**src/rtl/vga_plot_arbiter.sv**
```systemverilog
// Round-robin arbiter sharing the VGA adapter plot port among NUM_REQ drawing engines.
// Define VGA_ARB_CLIP_EN to drop (and count) pixels outside X_MAX/Y_MAX.
module vga_plot_arbiter #(
  parameter int NUM_REQ = 3,
  parameter int X_MAX   = 159,
  parameter int Y_MAX   = 119
) (
  input  logic                 clk,
  input  logic                 rst_n,
  input  logic [NUM_REQ-1:0]   req,
  output logic [NUM_REQ-1:0]   gnt,
  input  logic [NUM_REQ*8-1:0] in_x,
  input  logic [NUM_REQ*7-1:0] in_y,
  input  logic [NUM_REQ*3-1:0] in_colour,
  input  logic [NUM_REQ-1:0]   in_plot,
  output logic [7:0]           vga_x,
  output logic [6:0]           vga_y,
  output logic [2:0]           vga_colour,
  output logic                 vga_plot,
  output logic                 busy,
  output logic [1:0]           owner,
  output logic [15:0]          clip_count
);

  typedef enum logic [1:0] {IDLE, GRANT, RELEASE} state_t;

  state_t state, state_next;
  logic [1:0] owner_next, ptr, ptr_next, winner;
  logic found;
  logic [2*NUM_REQ-1:0] req_rot;
  logic [2:0] cand;
  logic [7:0] sel_x;
  logic [6:0] sel_y;
  logic [2:0] sel_colour;
  logic sel_plot, sel_req, off_screen;

  // Rotate requests so bit 0 is the requester at ptr; first set bit wins.
  always_comb begin
    req_rot = {req, req} >> ptr;
    winner  = ptr;
    found   = 1'b0;
    cand    = '0;
    for (int k = 0; k < NUM_REQ; k++) begin
      cand = {1'b0, ptr} + 3'(k);
      if (cand >= 3'(NUM_REQ)) cand = cand - 3'(NUM_REQ);
      if (!found && req_rot[k]) begin
        found  = 1'b1;
        winner = cand[1:0];
      end
    end
  end

  always_comb begin
    sel_x      = '0;
    sel_y      = '0;
    sel_colour = '0;
    sel_plot   = 1'b0;
    sel_req    = 1'b0;
    gnt        = '0;
    for (int i = 0; i < NUM_REQ; i++) begin
      if (owner == 2'(i)) begin
        sel_x      = in_x[8*i +: 8];
        sel_y      = in_y[7*i +: 7];
        sel_colour = in_colour[3*i +: 3];
        sel_plot   = in_plot[i];
        sel_req    = req[i];
        gnt[i]     = (state == GRANT);
      end
    end
  end

  always_comb begin
    state_next = state;
    owner_next = owner;
    ptr_next   = ptr;
    unique case (state)
      IDLE: begin
        if (found) begin
          state_next = GRANT;
          owner_next = winner;
        end
      end
      GRANT: begin
        if (!sel_req) begin
          state_next = RELEASE;
          ptr_next   = (owner == 2'(NUM_REQ - 1)) ? 2'd0 : owner + 2'd1;
        end
      end
      RELEASE: begin
        if (found) begin
          state_next = GRANT;
          owner_next = winner;
        end else begin
          state_next = IDLE;
        end
      end
      default: state_next = IDLE;
    endcase
  end

  always_ff @(posedge clk or negedge rst_n) begin
    if (!rst_n) begin
      state <= IDLE;
      owner <= '0;
      ptr   <= '0;
    end else begin
      state <= state_next;
      owner <= owner_next;
      ptr   <= ptr_next;
    end
  end

  assign busy = (state != IDLE);

`ifdef VGA_ARB_CLIP_EN
  assign off_screen = (sel_x > 8'(X_MAX)) || (sel_y > 7'(Y_MAX));

  always_ff @(posedge clk or negedge rst_n) begin
    if (!rst_n) begin
      clip_count <= '0;
    end else if (state == GRANT && sel_plot && off_screen && clip_count != 16'hFFFF) begin
      clip_count <= clip_count + 16'd1;
    end
  end
`else
  logic [14:0] unused_limits;
  assign unused_limits = {8'(X_MAX), 7'(Y_MAX)};
  assign off_screen    = 1'b0;
  assign clip_count    = '0;
`endif

  // Coordinates load on every GRANT edge, so the pixel alongside the req drop still goes out.
  always_ff @(posedge clk or negedge rst_n) begin
    if (!rst_n) begin
      vga_x      <= '0;
      vga_y      <= '0;
      vga_colour <= '0;
      vga_plot   <= 1'b0;
    end else if (state == GRANT) begin
      vga_x      <= sel_x;
      vga_y      <= sel_y;
      vga_colour <= sel_colour;
      vga_plot   <= sel_plot && !off_screen;
    end else begin
      vga_plot   <= 1'b0;
    end
  end

endmodule
```
**config.mk**
```make
export PLATFORM = ihp-sg13g2
export DESIGN_NAME = vga_plot_arbiter
export DESIGN_NICKNAME = d
export VERILOG_FILES = /design/src/rtl/vga_plot_arbiter.sv
export SDC_FILE = /design/constraint.sdc
export NUM_CORES = 1
export LEC_CHECK = 0
export ABC_AREA = 1
export BUFFER_PORTS_ARGS = -buffer_cell sg13g2_buf_4
export CAP_MARGIN = 20
export CELL_PAD_IN_SITES_DETAIL_PLACEMENT = 1
export CELL_PAD_IN_SITES_GLOBAL_PLACEMENT = 2
export CORE_MARGIN = 20
export CORE_UTILIZATION = 25
export DETAILED_ROUTE_END_ITERATION = 16
export PLACE_DENSITY = 0.85
export SLEW_MARGIN = 25
export SYNTH_ARGS = -nofsm -noshare
export SYNTH_HDL_FRONTEND = slang
export SYNTH_SLANG_ARGS = --single-unit
```
**constraint.sdc**
```tcl
create_clock -name clk -period 1.25 [get_ports clk]
set_clock_uncertainty 0.05 [all_clocks]
set_input_delay 0.125 -clock clk [delete_from_list [all_inputs] [get_ports clk]]
set_output_delay 0.125 -clock clk [all_outputs]
set_load 0.05 [all_outputs]
```
# Word level (Yosys, flattened, before mapping)
# Cells that the tools add are included.
totals:
  word_cells: 68
  out_inout_bits: 41
  mem_bits_ro: 0
  reg_bits: 25
  ramBits: 0
  input_bits: 62
  latch_bits: 0
  memories: 0
classes:
  mul: 0
  bitwise: 1
  n_lt_le_gt_ge: 3
  eq_ne: 6
  reduce_logical: 11
  div_mod_pow: 0
  addsub: 6
  shifts: 1
  n_mux: 33
op_table:
  columns: ["cell", "n"]
  rows:
  - ["two-way mux 8 bit", 3]
  - ["two-way mux 7 bit", 3]
  - ["two-way mux 2 bit", 9]
  - ["two-way mux 1 bit", 14]
  - ["two-way mux 3 bit", 3]
  - [">= comparator 3 x 2 -> 1 bit, second input constant", 2]
  - ["one-hot mux 2 bit (3 select lines)", 1]
  - ["AND reduction 2 bit", 3]
  - ["right shift 6 x 2 -> 3 bit", 1]
  - ["subtractor 2 bit, second input constant", 3]
  - ["== test 2 x 1 -> 1 bit, second input constant", 2]
  - ["== test 2 bit, second input constant", 2]
  - ["zero test 2 bit", 2]
  - ["!= test 2 bit, second input constant", 2]
  - ["adder 2 x 1 -> 3 bit, second input constant", 1]
  - ["adder 2 x 2 -> 3 bit, second input constant", 1]
  - ["adder 2 x 1 -> 2 bit, second input constant", 1]
  - [">= comparator 2 bit, second input constant", 1]
  - ["logical AND 1 bit", 2]
  - ["zero test 1 bit", 2]
  - ["nonzero test 2 bit", 1]
  - ["OR reduction 2 bit", 1]
  - ["inverter 1 bit", 1]

# Longest topological paths before layout
# Gate-level depths: netlist (run 1).
depth:
  depth_word: 10
  ltp_mapped: 10

# Worst setup path after synthesis (run 1)
# Ideal clock, no wire load.
synth_timing:
  kind: "register -> register"
  start: "register owner[0]"
  end: "register vga_colour[1]"
  t_arrival_ns: 1.004
  path_stages_with_launch: 7
  period_less_slack_ns: 1.182
  t_required_ns: 1.072
  path_buffers: 0
  slack_ns: 0.068
  setup_time_ns: 0.128
  path_cell_list: "dfrbpq_1 inv_1 nor2_2 inv_1 nor2_2 a22oi_1 o21ai_1"
synth_via:
  elab_chain_len: 4
  elab_cells_between_ends: 6
synth_rtl:
  columns: ["element", "line", "text"]
  rows:
  - ["start, declared", "21", "output logic [1:0] owner,"]
  - ["start signal, assigned", "108", "owner <= owner_next;"]
  - ["zero test 2 bit", "61", "if (owner == 2'(i)) begin"]
  - ["two-way mux 3 bit (2 in a row)", "61", null]
  - ["two-way mux 3 bit *", "61", null]
  - ["end signal, assigned", "142", "vga_colour <= sel_colour;"]
  - ["end, declared", "18", "output logic [2:0] vga_colour,"]
# Mark *: on every way between the ends. The rest lies on a longest branch, timed or not.
# A chain may end at the register's enable or synchronous reset.

# Worst setup path after layout (run 1)
layout_timing:
  start: "register owner[0]"
  end: "register ptr[1]"
layout_via:
  elab_chain_len: 6
  elab_cells_between_ends: 10
layout_rtl:
  columns: ["element", "line", "text"]
  rows:
  - ["zero test 2 bit", "61", null]
  - ["two-way mux 1 bit (3 in a row)", "61", null]
  - ["inverter 1 bit (no line)", null, null]
  - ["AND reduction 2 bit (no line)", null, null]
  - ["end signal, assigned", "109", "ptr <= ptr_next;"]
  - ["end, declared", "28", "logic [1:0] owner_next, ptr, ptr_next, winner;"]
# Parallel ways exist; a longest one is shown, timed or not.

==> flow_summary.yaml, run 1 <==
timing:
  slew_viol_final: 0
  fin_crit_sh_pct: 95.49
  timing.fmax_mhz: 837.8
  setup_viol: 0
  tightest_slew_ps: 225.9
  slew-limit-headroom_pct: 90.99
  period_needed_ps: 1194
  grt_setup_unrepaired: "yes"
  pins_over_their_fanout_limit: 0
  timing_hold_violations_final: 0
  final.hold.worst_slack_ps: 65.55
  final.setup.worst_slack_ps: 56.39
critical_path:
  critical_path.slowest_cell: "sg13g2_dfrbpq_1"
  worstRegToRegCells: 6
  worst_path_arrival_time_ps: 1200
  worst_r2r_startpoint: "owner[0]"
  rrSetupSlack_ps: 60
  worstSetupEndpointType: "flip-flop"
  timing.critical_path.to: "ptr[1]"
  crit_type: "flip-flop to flip-flop"
  timing.rr.end: "ptr[1]"
  critPathMaxFanout: 7
  critical_path.startpoint_type: "flip-flop"
  levels_on_crit_path: 6
  critical_path.startpoint: "owner[0]"
  cp_data_required_time_ps: 1260
  timing.critical_path.cells: "inv_1 -> nor2_2 -> buf_2 -> a221oi_1 -> nand2_1 -> o21ai_1"
  critPathTopFamily: "compound AO/OA/AOI/OAI gates"
  critical-path-max-stage-delay_ps: 220
  critical_path_buf_inv_count: 2
floorplan:
  tapcell.inserted: 0
  die_w_um: 142.7
  ios: 103
  design.die.area_mm2: 0.02035
  coreArea_mm2: 0.01005
  die_height_um: 142.7
  initial_core_util_pct: 26.22
  site_row_count: 26
route:
  postRouteWirelength_um: 8317
  drcViolationCount: 0
  metal4WireLength_um: 35
  wl_per_cell_um: 27.82
  dr_total_vias: 1519
  wl_metal2_um: 4448
  metal3_length_um: 3833
  detailedRoute.firstPassIterationCount: 4
  post_drt_via_cell_ratio: 5.080
  initialDrtViolationCount: 48
  antenna_nets_post_route: 0
clock_network:
  ctsRootBufferMaster: "sg13g2_buf_4"
  clock_tree.buffer_depth: 2
  postCtsHoldBufs: 0
  clkTransAtPathRegs_ps: 50
  worst_skew_pair.late_latency_ps: 190
  h-tree-depth: 2
  tritoncts: "built"
  cts.sink_count: 25
  cts_inserted_buffers: 5
synthesis:
  yosys_warning_total: 1
  average_cell_area_after_synthesis_um2: 14.24
  post_synth_num_cell_types: 20
  synth_seq_cells: 25
  synth_cell_area_mm2: 0.002635
  syn-instance-count: 185
  synth_seq_area_share_pct: 46.49
global_routing:
  track_usage_pct: 5.643
  grt_max_degree: 9
  grt_pass1_wl_um: 12000
  grt_overflow_total: 0
  grt_antenna_before_repair: 0
  grt_pass1_vias: 1722
pwr:
  vdd_drop_max_mv: 6.955
  power-per-cell-area_mw_per_mm2: 1074
  cellLeakagePower_nw: 368.4
layout:
  multi_input_area_mm2: 0.001152
  register_area_mm2: 0.001225
  final_nets: 360
  number_of_inserted_diodes: 0
  final_cells: 299
  final_layout_size_suffix_gt1_share_pct: 35.45
  fill_cells: 760
  post-route-util_pct: 40.97
  syn2layout_area_growth_pct: 56.27
place:
  dp.final_hpwl_um: 7020
  number_of_port_buffers: 86
  pre_cts_ws_ps: 102.1
  routabilityCongestion: 0.5994
  numPlacedInstances: 277
flow_run:
  reported_max_cap_violation_count: 0
run_status:
  status: "complete, no violations"
worst_hold_path:
  hold_path.class: "primary input to async pin"
-- layer usage --
metal / global-route usage, % / share of wire, % / vias to the layer above
Metal5: 0 / 0 / -
Metal1: - / - / 846
Metal3: 9.311 / 46 / 10
Metal2: 13.78 / 53 / 663
Metal4: 0 / 0.42 / 0
-- sequential cells by signal (all words and copies together) (netlist names) --
register and count:
state 2, vga_colour 3, owner 2, vga_plot 1
vga_x 8, ptr 2, vga_y 7
-- metrics by stage --
| stage | setup TNS [ps] | power, mW | area, µm² |
|---|---|---|---|
| after floorplan | 0 | 3.190 | 2743 |
| after global placement | 0 | 4.041 | 3925 |
| after detailed placement | 0 | 4.070 | 3925 |
| after CTS | 0 | 4.411 | 4023 |
| after global routing | -118.7 | 4.719 | 4117 |
| final | 0 | 4.423 | 4117 |
-- cell type report --
type | count | share of cell area, %
clock buffer | 5 | 1.763
clock inverter | 3 | 0.3967
inverter | 15 | 2.160
multi-input combinational | 122 | 27.99
sequential | 25 | 29.75
tie | 16 | 2.821
timing repair buffer | 113 | 35.13
-- worst min path at each step --
stage | startpoint | slack (ps) | to
after floorplan | rst_n | 170 | owner[0]
final | rst_n | 70 | ptr[1]
after CTS | rst_n | 60 | ptr[1]
after global routing | rst_n | 50 | ptr[1]
after detailed placement | vga_x[3] | 230 | vga_x[3]
after global placement | vga_y[5] | 230 | vga_y[5]
-- synthesized netlist by cell type (all sizes together) --
master  count  area share, %
o21ai      20            6.9
nor2b      14            4.8
nor2       11            3.9
nand2      40             12
nand3       3            1.0
nand2b      3            1.2
buf        22            6.1
inv        15            3.4
dfrbpq     25             46
a22oi      11            4.5
a21oi       6            2.1
tielo       1           0.28
nand4       1           0.41
a221oi     13            7.2
-- power breakdown --
group          switching, mW  internal (mW)
Combinational           1.48          0.857
Clock                  0.173          0.155
Sequential             0.157           1.60
Total                   1.81           2.61
-- what timing repair did --
item / in CTS / in global routing
gates resized for setup: 0 / 0
setup buffers: 1 / 13
pin swaps: 1 / 3
endpoints found under the setup margin: 1 / 8
-- cells by family after synthesis --
logic type,after synthesis,synth area share [%]
buffers and inverters,37,9.506
other,1,0.2755
AND/OR/NAND/NOR,72,23.08
flip-flops,25,46.49
AO/OA/AOI/OAI,50,20.65
-- placed cells by master (no fill, tap or decap) --
cell,n
sg13g2_a21oi_1,6
sg13g2_a221oi_1,13
sg13g2_a22oi_1,11
sg13g2_buf_1,26
sg13g2_buf_2,1
sg13g2_buf_4,91
sg13g2_dfrbpq_1,25
sg13g2_inv_1,16
sg13g2_inv_2,1
sg13g2_inv_4,1
sg13g2_nand2_1,35
sg13g2_nand2_2,5
sg13g2_nand2b_1,2
sg13g2_nand2b_2,1
sg13g2_nand3_1,3
sg13g2_nand4_1,1
sg13g2_nor2_1,5
sg13g2_nor2_2,6
sg13g2_nor2b_1,14
sg13g2_o21ai_1,20
sg13g2_tielo,16
-- worst register-to-register path: stages (launching register included) --
cell             delay [ps]
sg13g2_dfrbpq_1         220
sg13g2_inv_1             80
sg13g2_nor2_2            60
sg13g2_buf_2            120
sg13g2_a221oi_1         190
sg13g2_nand2_1          210
sg13g2_o21ai_1          130
Power figures use the tool's default switching activity.
==> inputs of run 2 (changes only) <==
clock period = 1.1 ns   (was 1.25 ns; I/O delays follow)
==> run 2 against run 1 <==
- first-iteration DRC count decreased by 15%
- non-clock buffer count shrank 3
- maximum frequency grew 15%
- critical path type unchanged
- sequential power grew 14%
- register-to-register slack barely moved
==> flow_summary.yaml, run 2 (synthesized netlist as in run 1, its figures left out) <==
timing:
  pins_over_their_fanout_limit: 0
  timing_hold_violations_final: 0
  period_needed_ps: 1034
  fin_crit_sh_pct: 93.97
  tightest_slew_ps: 219.3
  slew_viol_final: 0
  timing.fmax_mhz: 967.5
  setup_viol: 0
  grt_setup_unrepaired: "yes"
  slew-limit-headroom_pct: 91.25
  setup-tns-final_ps: 0
pwr:
  intPower_mw: 3.036
  power-per-cell-area_mw_per_mm2: 1229
  vdd_drop_max_mv: 12.25
  power_switching_share_pct: 40.56
  cellLeakagePower_nw: 370.0
  power.combinational.fraction_pct: 53.5
  power.share.sequential_pct: 39.3
  power_switching_mw: 2.072
  clock_power_share_pct: 7.2
  total_chip_power_mw: 5.109
critical_path:
  crit_type: "flip-flop to flip-flop"
  critical-path-max-stage-delay_ps: 240
  timing.critical_path.cells: "nand2_1 -> o21ai_1 -> inv_1 -> nand2_2 -> nand3_1 -> nand2b_1 -> nand2_1 -> nand2_1 -> nand2_1"
  critPathTopFamily: "simple AND/OR/NAND/NOR gates"
  cp_data_required_time_ps: 1120
  critPathMaxFanout: 8
  crit_top_cell: "sg13g2_nand2_1"
  critical_path.startpoint_type: "flip-flop"
  critical_path_buf_inv_count: 1
  worstSetupEndpointType: "flip-flop"
  worst_path_arrival_time_ps: 1060
  critical_path.slowest_cell: "sg13g2_dfrbpq_2"
clock_network:
  clock_tree.buffer_depth: 2
  clkTransAtPathRegs_ps: 50
  cts_inserted_buffers: 5
  cts.sink_count: 25
  worst_skew_pair.late_latency_ps: 190
  ctsRootBufferMaster: "sg13g2_buf_4"
  h-tree-depth: 2
  tritoncts: "built"
route:
  postRouteWirelength_um: 8527
  drcViolationCount: 0
  dr_total_vias: 1511
  antenna_nets_post_route: 0
  initialDrtViolationCount: 41
  wl_per_cell_um: 28.81
  post_drt_via_cell_ratio: 5.105
  detailedRoute.firstPassIterationCount: 4
global_routing:
  grt_antenna_before_repair: 0
  grt_max_degree: 9
  grt_pass1_wl_um: 12400
  grt_overflow_total: 0
  grt_pass1_vias: 1713
  track_usage_pct: 5.724
layout:
  final_layout_size_suffix_gt1_share_pct: 40.54
  register_with_the_highest_flop_count: "vga_x"
  syn2layout_area_growth_pct: 57.78
  final_cells: 296
  layout_top_registers: "vga_x (8), vga_y (7), vga_colour (3)"
  final_nets: 357
  number_of_inserted_diodes: 0
  mostFrequentLayoutCells: "sg13g2_buf_4, sg13g2_nand2_1, sg13g2_dfrbpq_1"
  largest_register_ff_count: 8
  post-route-util_pct: 41.37
  mostFrequentLayoutCell: "sg13g2_buf_4"
  stdcell_area_mm2: 0.004157
floorplan:
  tapcell.inserted: 0
  design.die.area_mm2: 0.02035
  ios: 103
  die_w_um: 142.7
  site_row_count: 26
  coreArea_mm2: 0.01005
  die_height_um: 142.7
  initial_core_util_pct: 26.22
place:
  dp.final_hpwl_um: 7318
  number_of_port_buffers: 86
  routabilityCongestion: 0.5642
  numPlacedInstances: 280
  post_dp_cell_area_mm2: 0.003972
run_status:
  status: "complete, no violations"
flow_run:
  reported_max_cap_violation_count: 0
worst_hold_path:
  hold_path.class: "primary input to flip-flop"
==> run 2: tightest hold or removal path, stage by stage <==
cell,delay (ps)
sg13g2_buf_4,60
sg13g2_nand2_1,40
sg13g2_nand3_1,50
==> run 2: power groups by stage <==
stage	logic, mW	clock network, mW	registers, mW
after CTS	2.72	0.380	2.01
final	2.73	0.369	2.01
after floorplan	1.11	0	2.52
after detailed placement	2.67	0	2.02
after global routing	2.95	0.411	2.04
after global placement	2.64	0	2.00
==> run 2: stage by stage <==
step / worst slack, ps / hold slack (ps)
floorplan: 18.46 / 157.0
finish: 66.37 / 55.36
detailed placement: 7.524 / 235.7
global route: -8.065 / 53.33
global placement: 27.17 / 231.7
CTS: 18.75 / 49.39
==> run 2: path summary, 6_finish.rpt <==
kind	startpoint	endpoint	slack, ps	depth (start not counted)
setup / recovery	ptr[0]	owner[0]	70	9
min in group asynchronous	rst_n	state[1]	70	1
max in group asynchronous	rst_n	vga_x[1]	640	2
setup reg to reg	ptr[0]	owner[0]	70	9
hold / removal	in_plot[1]	vga_plot	60	3
hold reg to reg	vga_x[3]	vga_x[3]	250	2
==> run 2: area by class of cell <==
type	count	area [µm²]
flip-flops and latches	25	1230
tie cells	16	116.1
multi-input cells	122	1156
repair buffers	110	1473
inverters	15	92.53
fillers	741	5891
clock buffers	5	72.58
clock inverters	3	16.33
==> run 2: timing repair <==
action                                  CTS  global route
pin swaps                                 3             5
resized for setup                         1             6
endpoints found under the setup margin    4            15
hold buffers                              0             0
setup buffers                             5             3
==> run 2: per-layer routing <==
layer / GRT usage (%) / vias up / routed length [µm]
Metal4: 0 / 0 / 0
Metal5: 0 / - / 0
Metal1: - / 842 / -
Metal3: 8.640 / 0 / 3652
Metal2: 15.04 / 669 / 4874
==> inputs of run 3 (changes only) <==
CORE_UTILIZATION = 22   (was 25)
PLACE_DENSITY = 0.79   (was 0.85)
clock period = 0.9 ns   (was 1.1 ns; I/O delays follow)
==> run 3 against run 2 <==
- the run now ends with setup timing unresolved
- global-route usage hardly changed
- cell count is 14% higher
- sequential share of layout area is 4.3 points lower
- worst setup slack worse by 210 ps
- core utilization is 0.73 points higher
- power is 45% higher
- highest routed layer is now Metal4
- critical path depth is 1 lower
- worst hold slack worse by 35 ps
- largest power group unchanged
- largest cell class unchanged
==> flow_summary.yaml, run 3 (synthesized netlist as in run 1, its figures left out) <==
run_status:
  status: "finished, violations left"
  violated_checks: "setup timing"
pwr:
  power.combinational.fraction_pct: 60.7
  power-per-cell-area_mw_per_mm2: 1530
  vdd_drop_max_mv: 19.92
  power_switching_mw: 2.807
  power.share.sequential_pct: 33.1
  power_switching_share_pct: 37.80
  intPower_mw: 4.619
  clock_power_share_pct: 6.2
  cellLeakagePower_nw: 428.1
layout:
  stdcell_area_mm2: 0.004855
  layout_top_registers: "vga_x (8), vga_y (7), vga_colour (3)"
  mostFrequentLayoutCells: "sg13g2_buf_4, sg13g2_buf_1, sg13g2_nand2_1"
  multi_input_area_mm2: 0.001187
  mostFrequentLayoutCell: "sg13g2_buf_4"
  number_of_inserted_diodes: 0
  fill_cells: 843
  syn2layout_area_growth_pct: 84.30
  final_layout_size_suffix_gt1_share_pct: 43.45
  final_nets: 397
  register_area_mm2: 0.001230
  register_with_the_highest_flop_count: "vga_x"
  final_cells: 336
  largest_register_ff_count: 8
route:
  dr_total_vias: 1661
  post_drt_via_cell_ratio: 4.943
  metal4WireLength_um: 31
  antenna_nets_post_route: 0
  drcViolationCount: 0
  initialDrtViolationCount: 69
  wl_per_cell_um: 27.36
  detailedRoute.firstPassIterationCount: 4
  postRouteWirelength_um: 9193
  wl_metal2_um: 4967
  metal3_length_um: 4194
global_routing:
  grt_pass1_vias: 1973
  grt_max_degree: 9
  grt_pass1_wl_um: 13690
  track_usage_pct: 5.684
  grt_overflow_total: 0
  grt_antenna_before_repair: 0
floorplan:
  coreArea_mm2: 0.01153
  die_w_um: 149.4
  site_row_count: 28
  design.die.area_mm2: 0.02233
  tapcell.inserted: 0
  initial_core_util_pct: 22.84
  ios: 103
  die_height_um: 149.4
place:
  pre_cts_ws_ps: -152.1
  numPlacedInstances: 305
  post_dp_cell_area_mm2: 0.004238
  number_of_port_buffers: 86
  dp.final_hpwl_um: 7545
  routabilityCongestion: 0.5760
critical_path:
  cp_data_required_time_ps: 930
  worst_path_arrival_time_ps: 1070
  critPathMaxFanout: 8
  crit_type: "flip-flop to flip-flop"
  critical_path.startpoint_type: "flip-flop"
  worstSetupEndpointType: "flip-flop"
clock_network:
  clkTransAtPathRegs_ps: 50
  worst_skew_pair.late_latency_ps: 190
  postCtsHoldBufs: 0
  cts.sink_count: 25
  ctsRootBufferMaster: "sg13g2_buf_4"
  tritoncts: "built"
  clock_tree.buffer_depth: 2
  cts_inserted_buffers: 5
  h-tree-depth: 2
timing:
  period_needed_ps: 1045
  final.setup.worst_slack_ps: -145.4
  tightest_slew_ps: 198.3
  slew_viol_final: 0
  pins_over_their_fanout_limit: 0
  slew-limit-headroom_pct: 92.09
  fin_crit_sh_pct: 116.2
  timing_hold_violations_final: 0
  final.hold.worst_slack_ps: 20.55
  grt_setup_unrepaired: "yes"
  setup-tns-final_ps: -1297
  timing.fmax_mhz: 956.6
  setup_viol: 25
worst_hold_path:
  hold_path.class: "primary input to flip-flop"
flow_run:
  reported_max_cap_violation_count: 0
-- run 3: cell types whose count changed in the layout (fill, tap and decap cells not counted), sizes merged --
cell / change
buf: +40
-- run 3: layer usage --
| layer | vias to the layer above | global-route usage (%) | share of wire (%) |
|---|---|---|---|
| Metal1 | 921 | - | - |
| Metal2 | 731 | 13.20 | 54 |
| Metal3 | 9 | 9.891 | 46 |
| Metal5 | - | 0 | 0 |
| Metal4 | 0 | 0 | 0.34 |
-- run 3: layout make-up --
cell class                 count  area share (%)
sequential                    25           25.34
clock inverter                 3          0.3363
multi-input combinational    122           24.44
inverter                      15           2.130
tie                           16           2.392
clock buffer                   5           1.495
timing repair buffer         150           43.87
-- run 3: power groups by stage --
| stage | sequential, mW | combinational (mW) | clock [mW] |
|---|---|---|---|
| floorplan | 3.09 | 1.36 | 0 |
| global placement | 2.46 | 3.56 | 0 |
| detailed placement | 2.47 | 3.61 | 0 |
| CTS | 2.46 | 4.38 | 0.485 |
| global route | 2.50 | 4.86 | 0.518 |
| finish | 2.46 | 4.51 | 0.463 |
-- run 3: repair_timing --
item | CTS | global route
pin swaps | 25 | 23
setup buffers | 25 | 5
endpoints found under the setup margin | 27 | 29
gates resized for setup | 37 | 20
-- run 3: through the flow --
| stage | power, mW | util [%] |
|---|---|---|
| global route | 7.878 | 42.10 |
| CTS | 7.315 | 41.44 |
| detailed placement | 6.086 | 36.75 |
| finish | 7.426 | 42.10 |
| floorplan | 4.450 | - |
| global placement | 6.022 | 36.75 |
-- run 3: path summary, 6_finish.rpt --
check	cells past startpoint	slack [ps]	from	endpoint
worst max-delay path	8	-150	ptr[0]	owner[0]
worst min-delay path	3	20	in_plot[0]	vga_plot
worst max register to register	8	-150	ptr[0]	owner[0]
worst min register to register	2	250	vga_x[3]	vga_x[3]
max in group asynchronous	2	510	rst_n	vga_colour[0]
min in group asynchronous	1	50	rst_n	vga_colour[1]
-- run 3: worst max-delay path: stages, from the launching register on --
cell and delay, ps:
sg13g2_dfrbpq_2 240, sg13g2_o21ai_1 180, sg13g2_nand2_1 130, sg13g2_nand2_1 60, sg13g2_nor2_2 50, sg13g2_a21oi_1 70, sg13g2_nand2_1 60, sg13g2_nand2_1 40
sg13g2_nand2_1 50
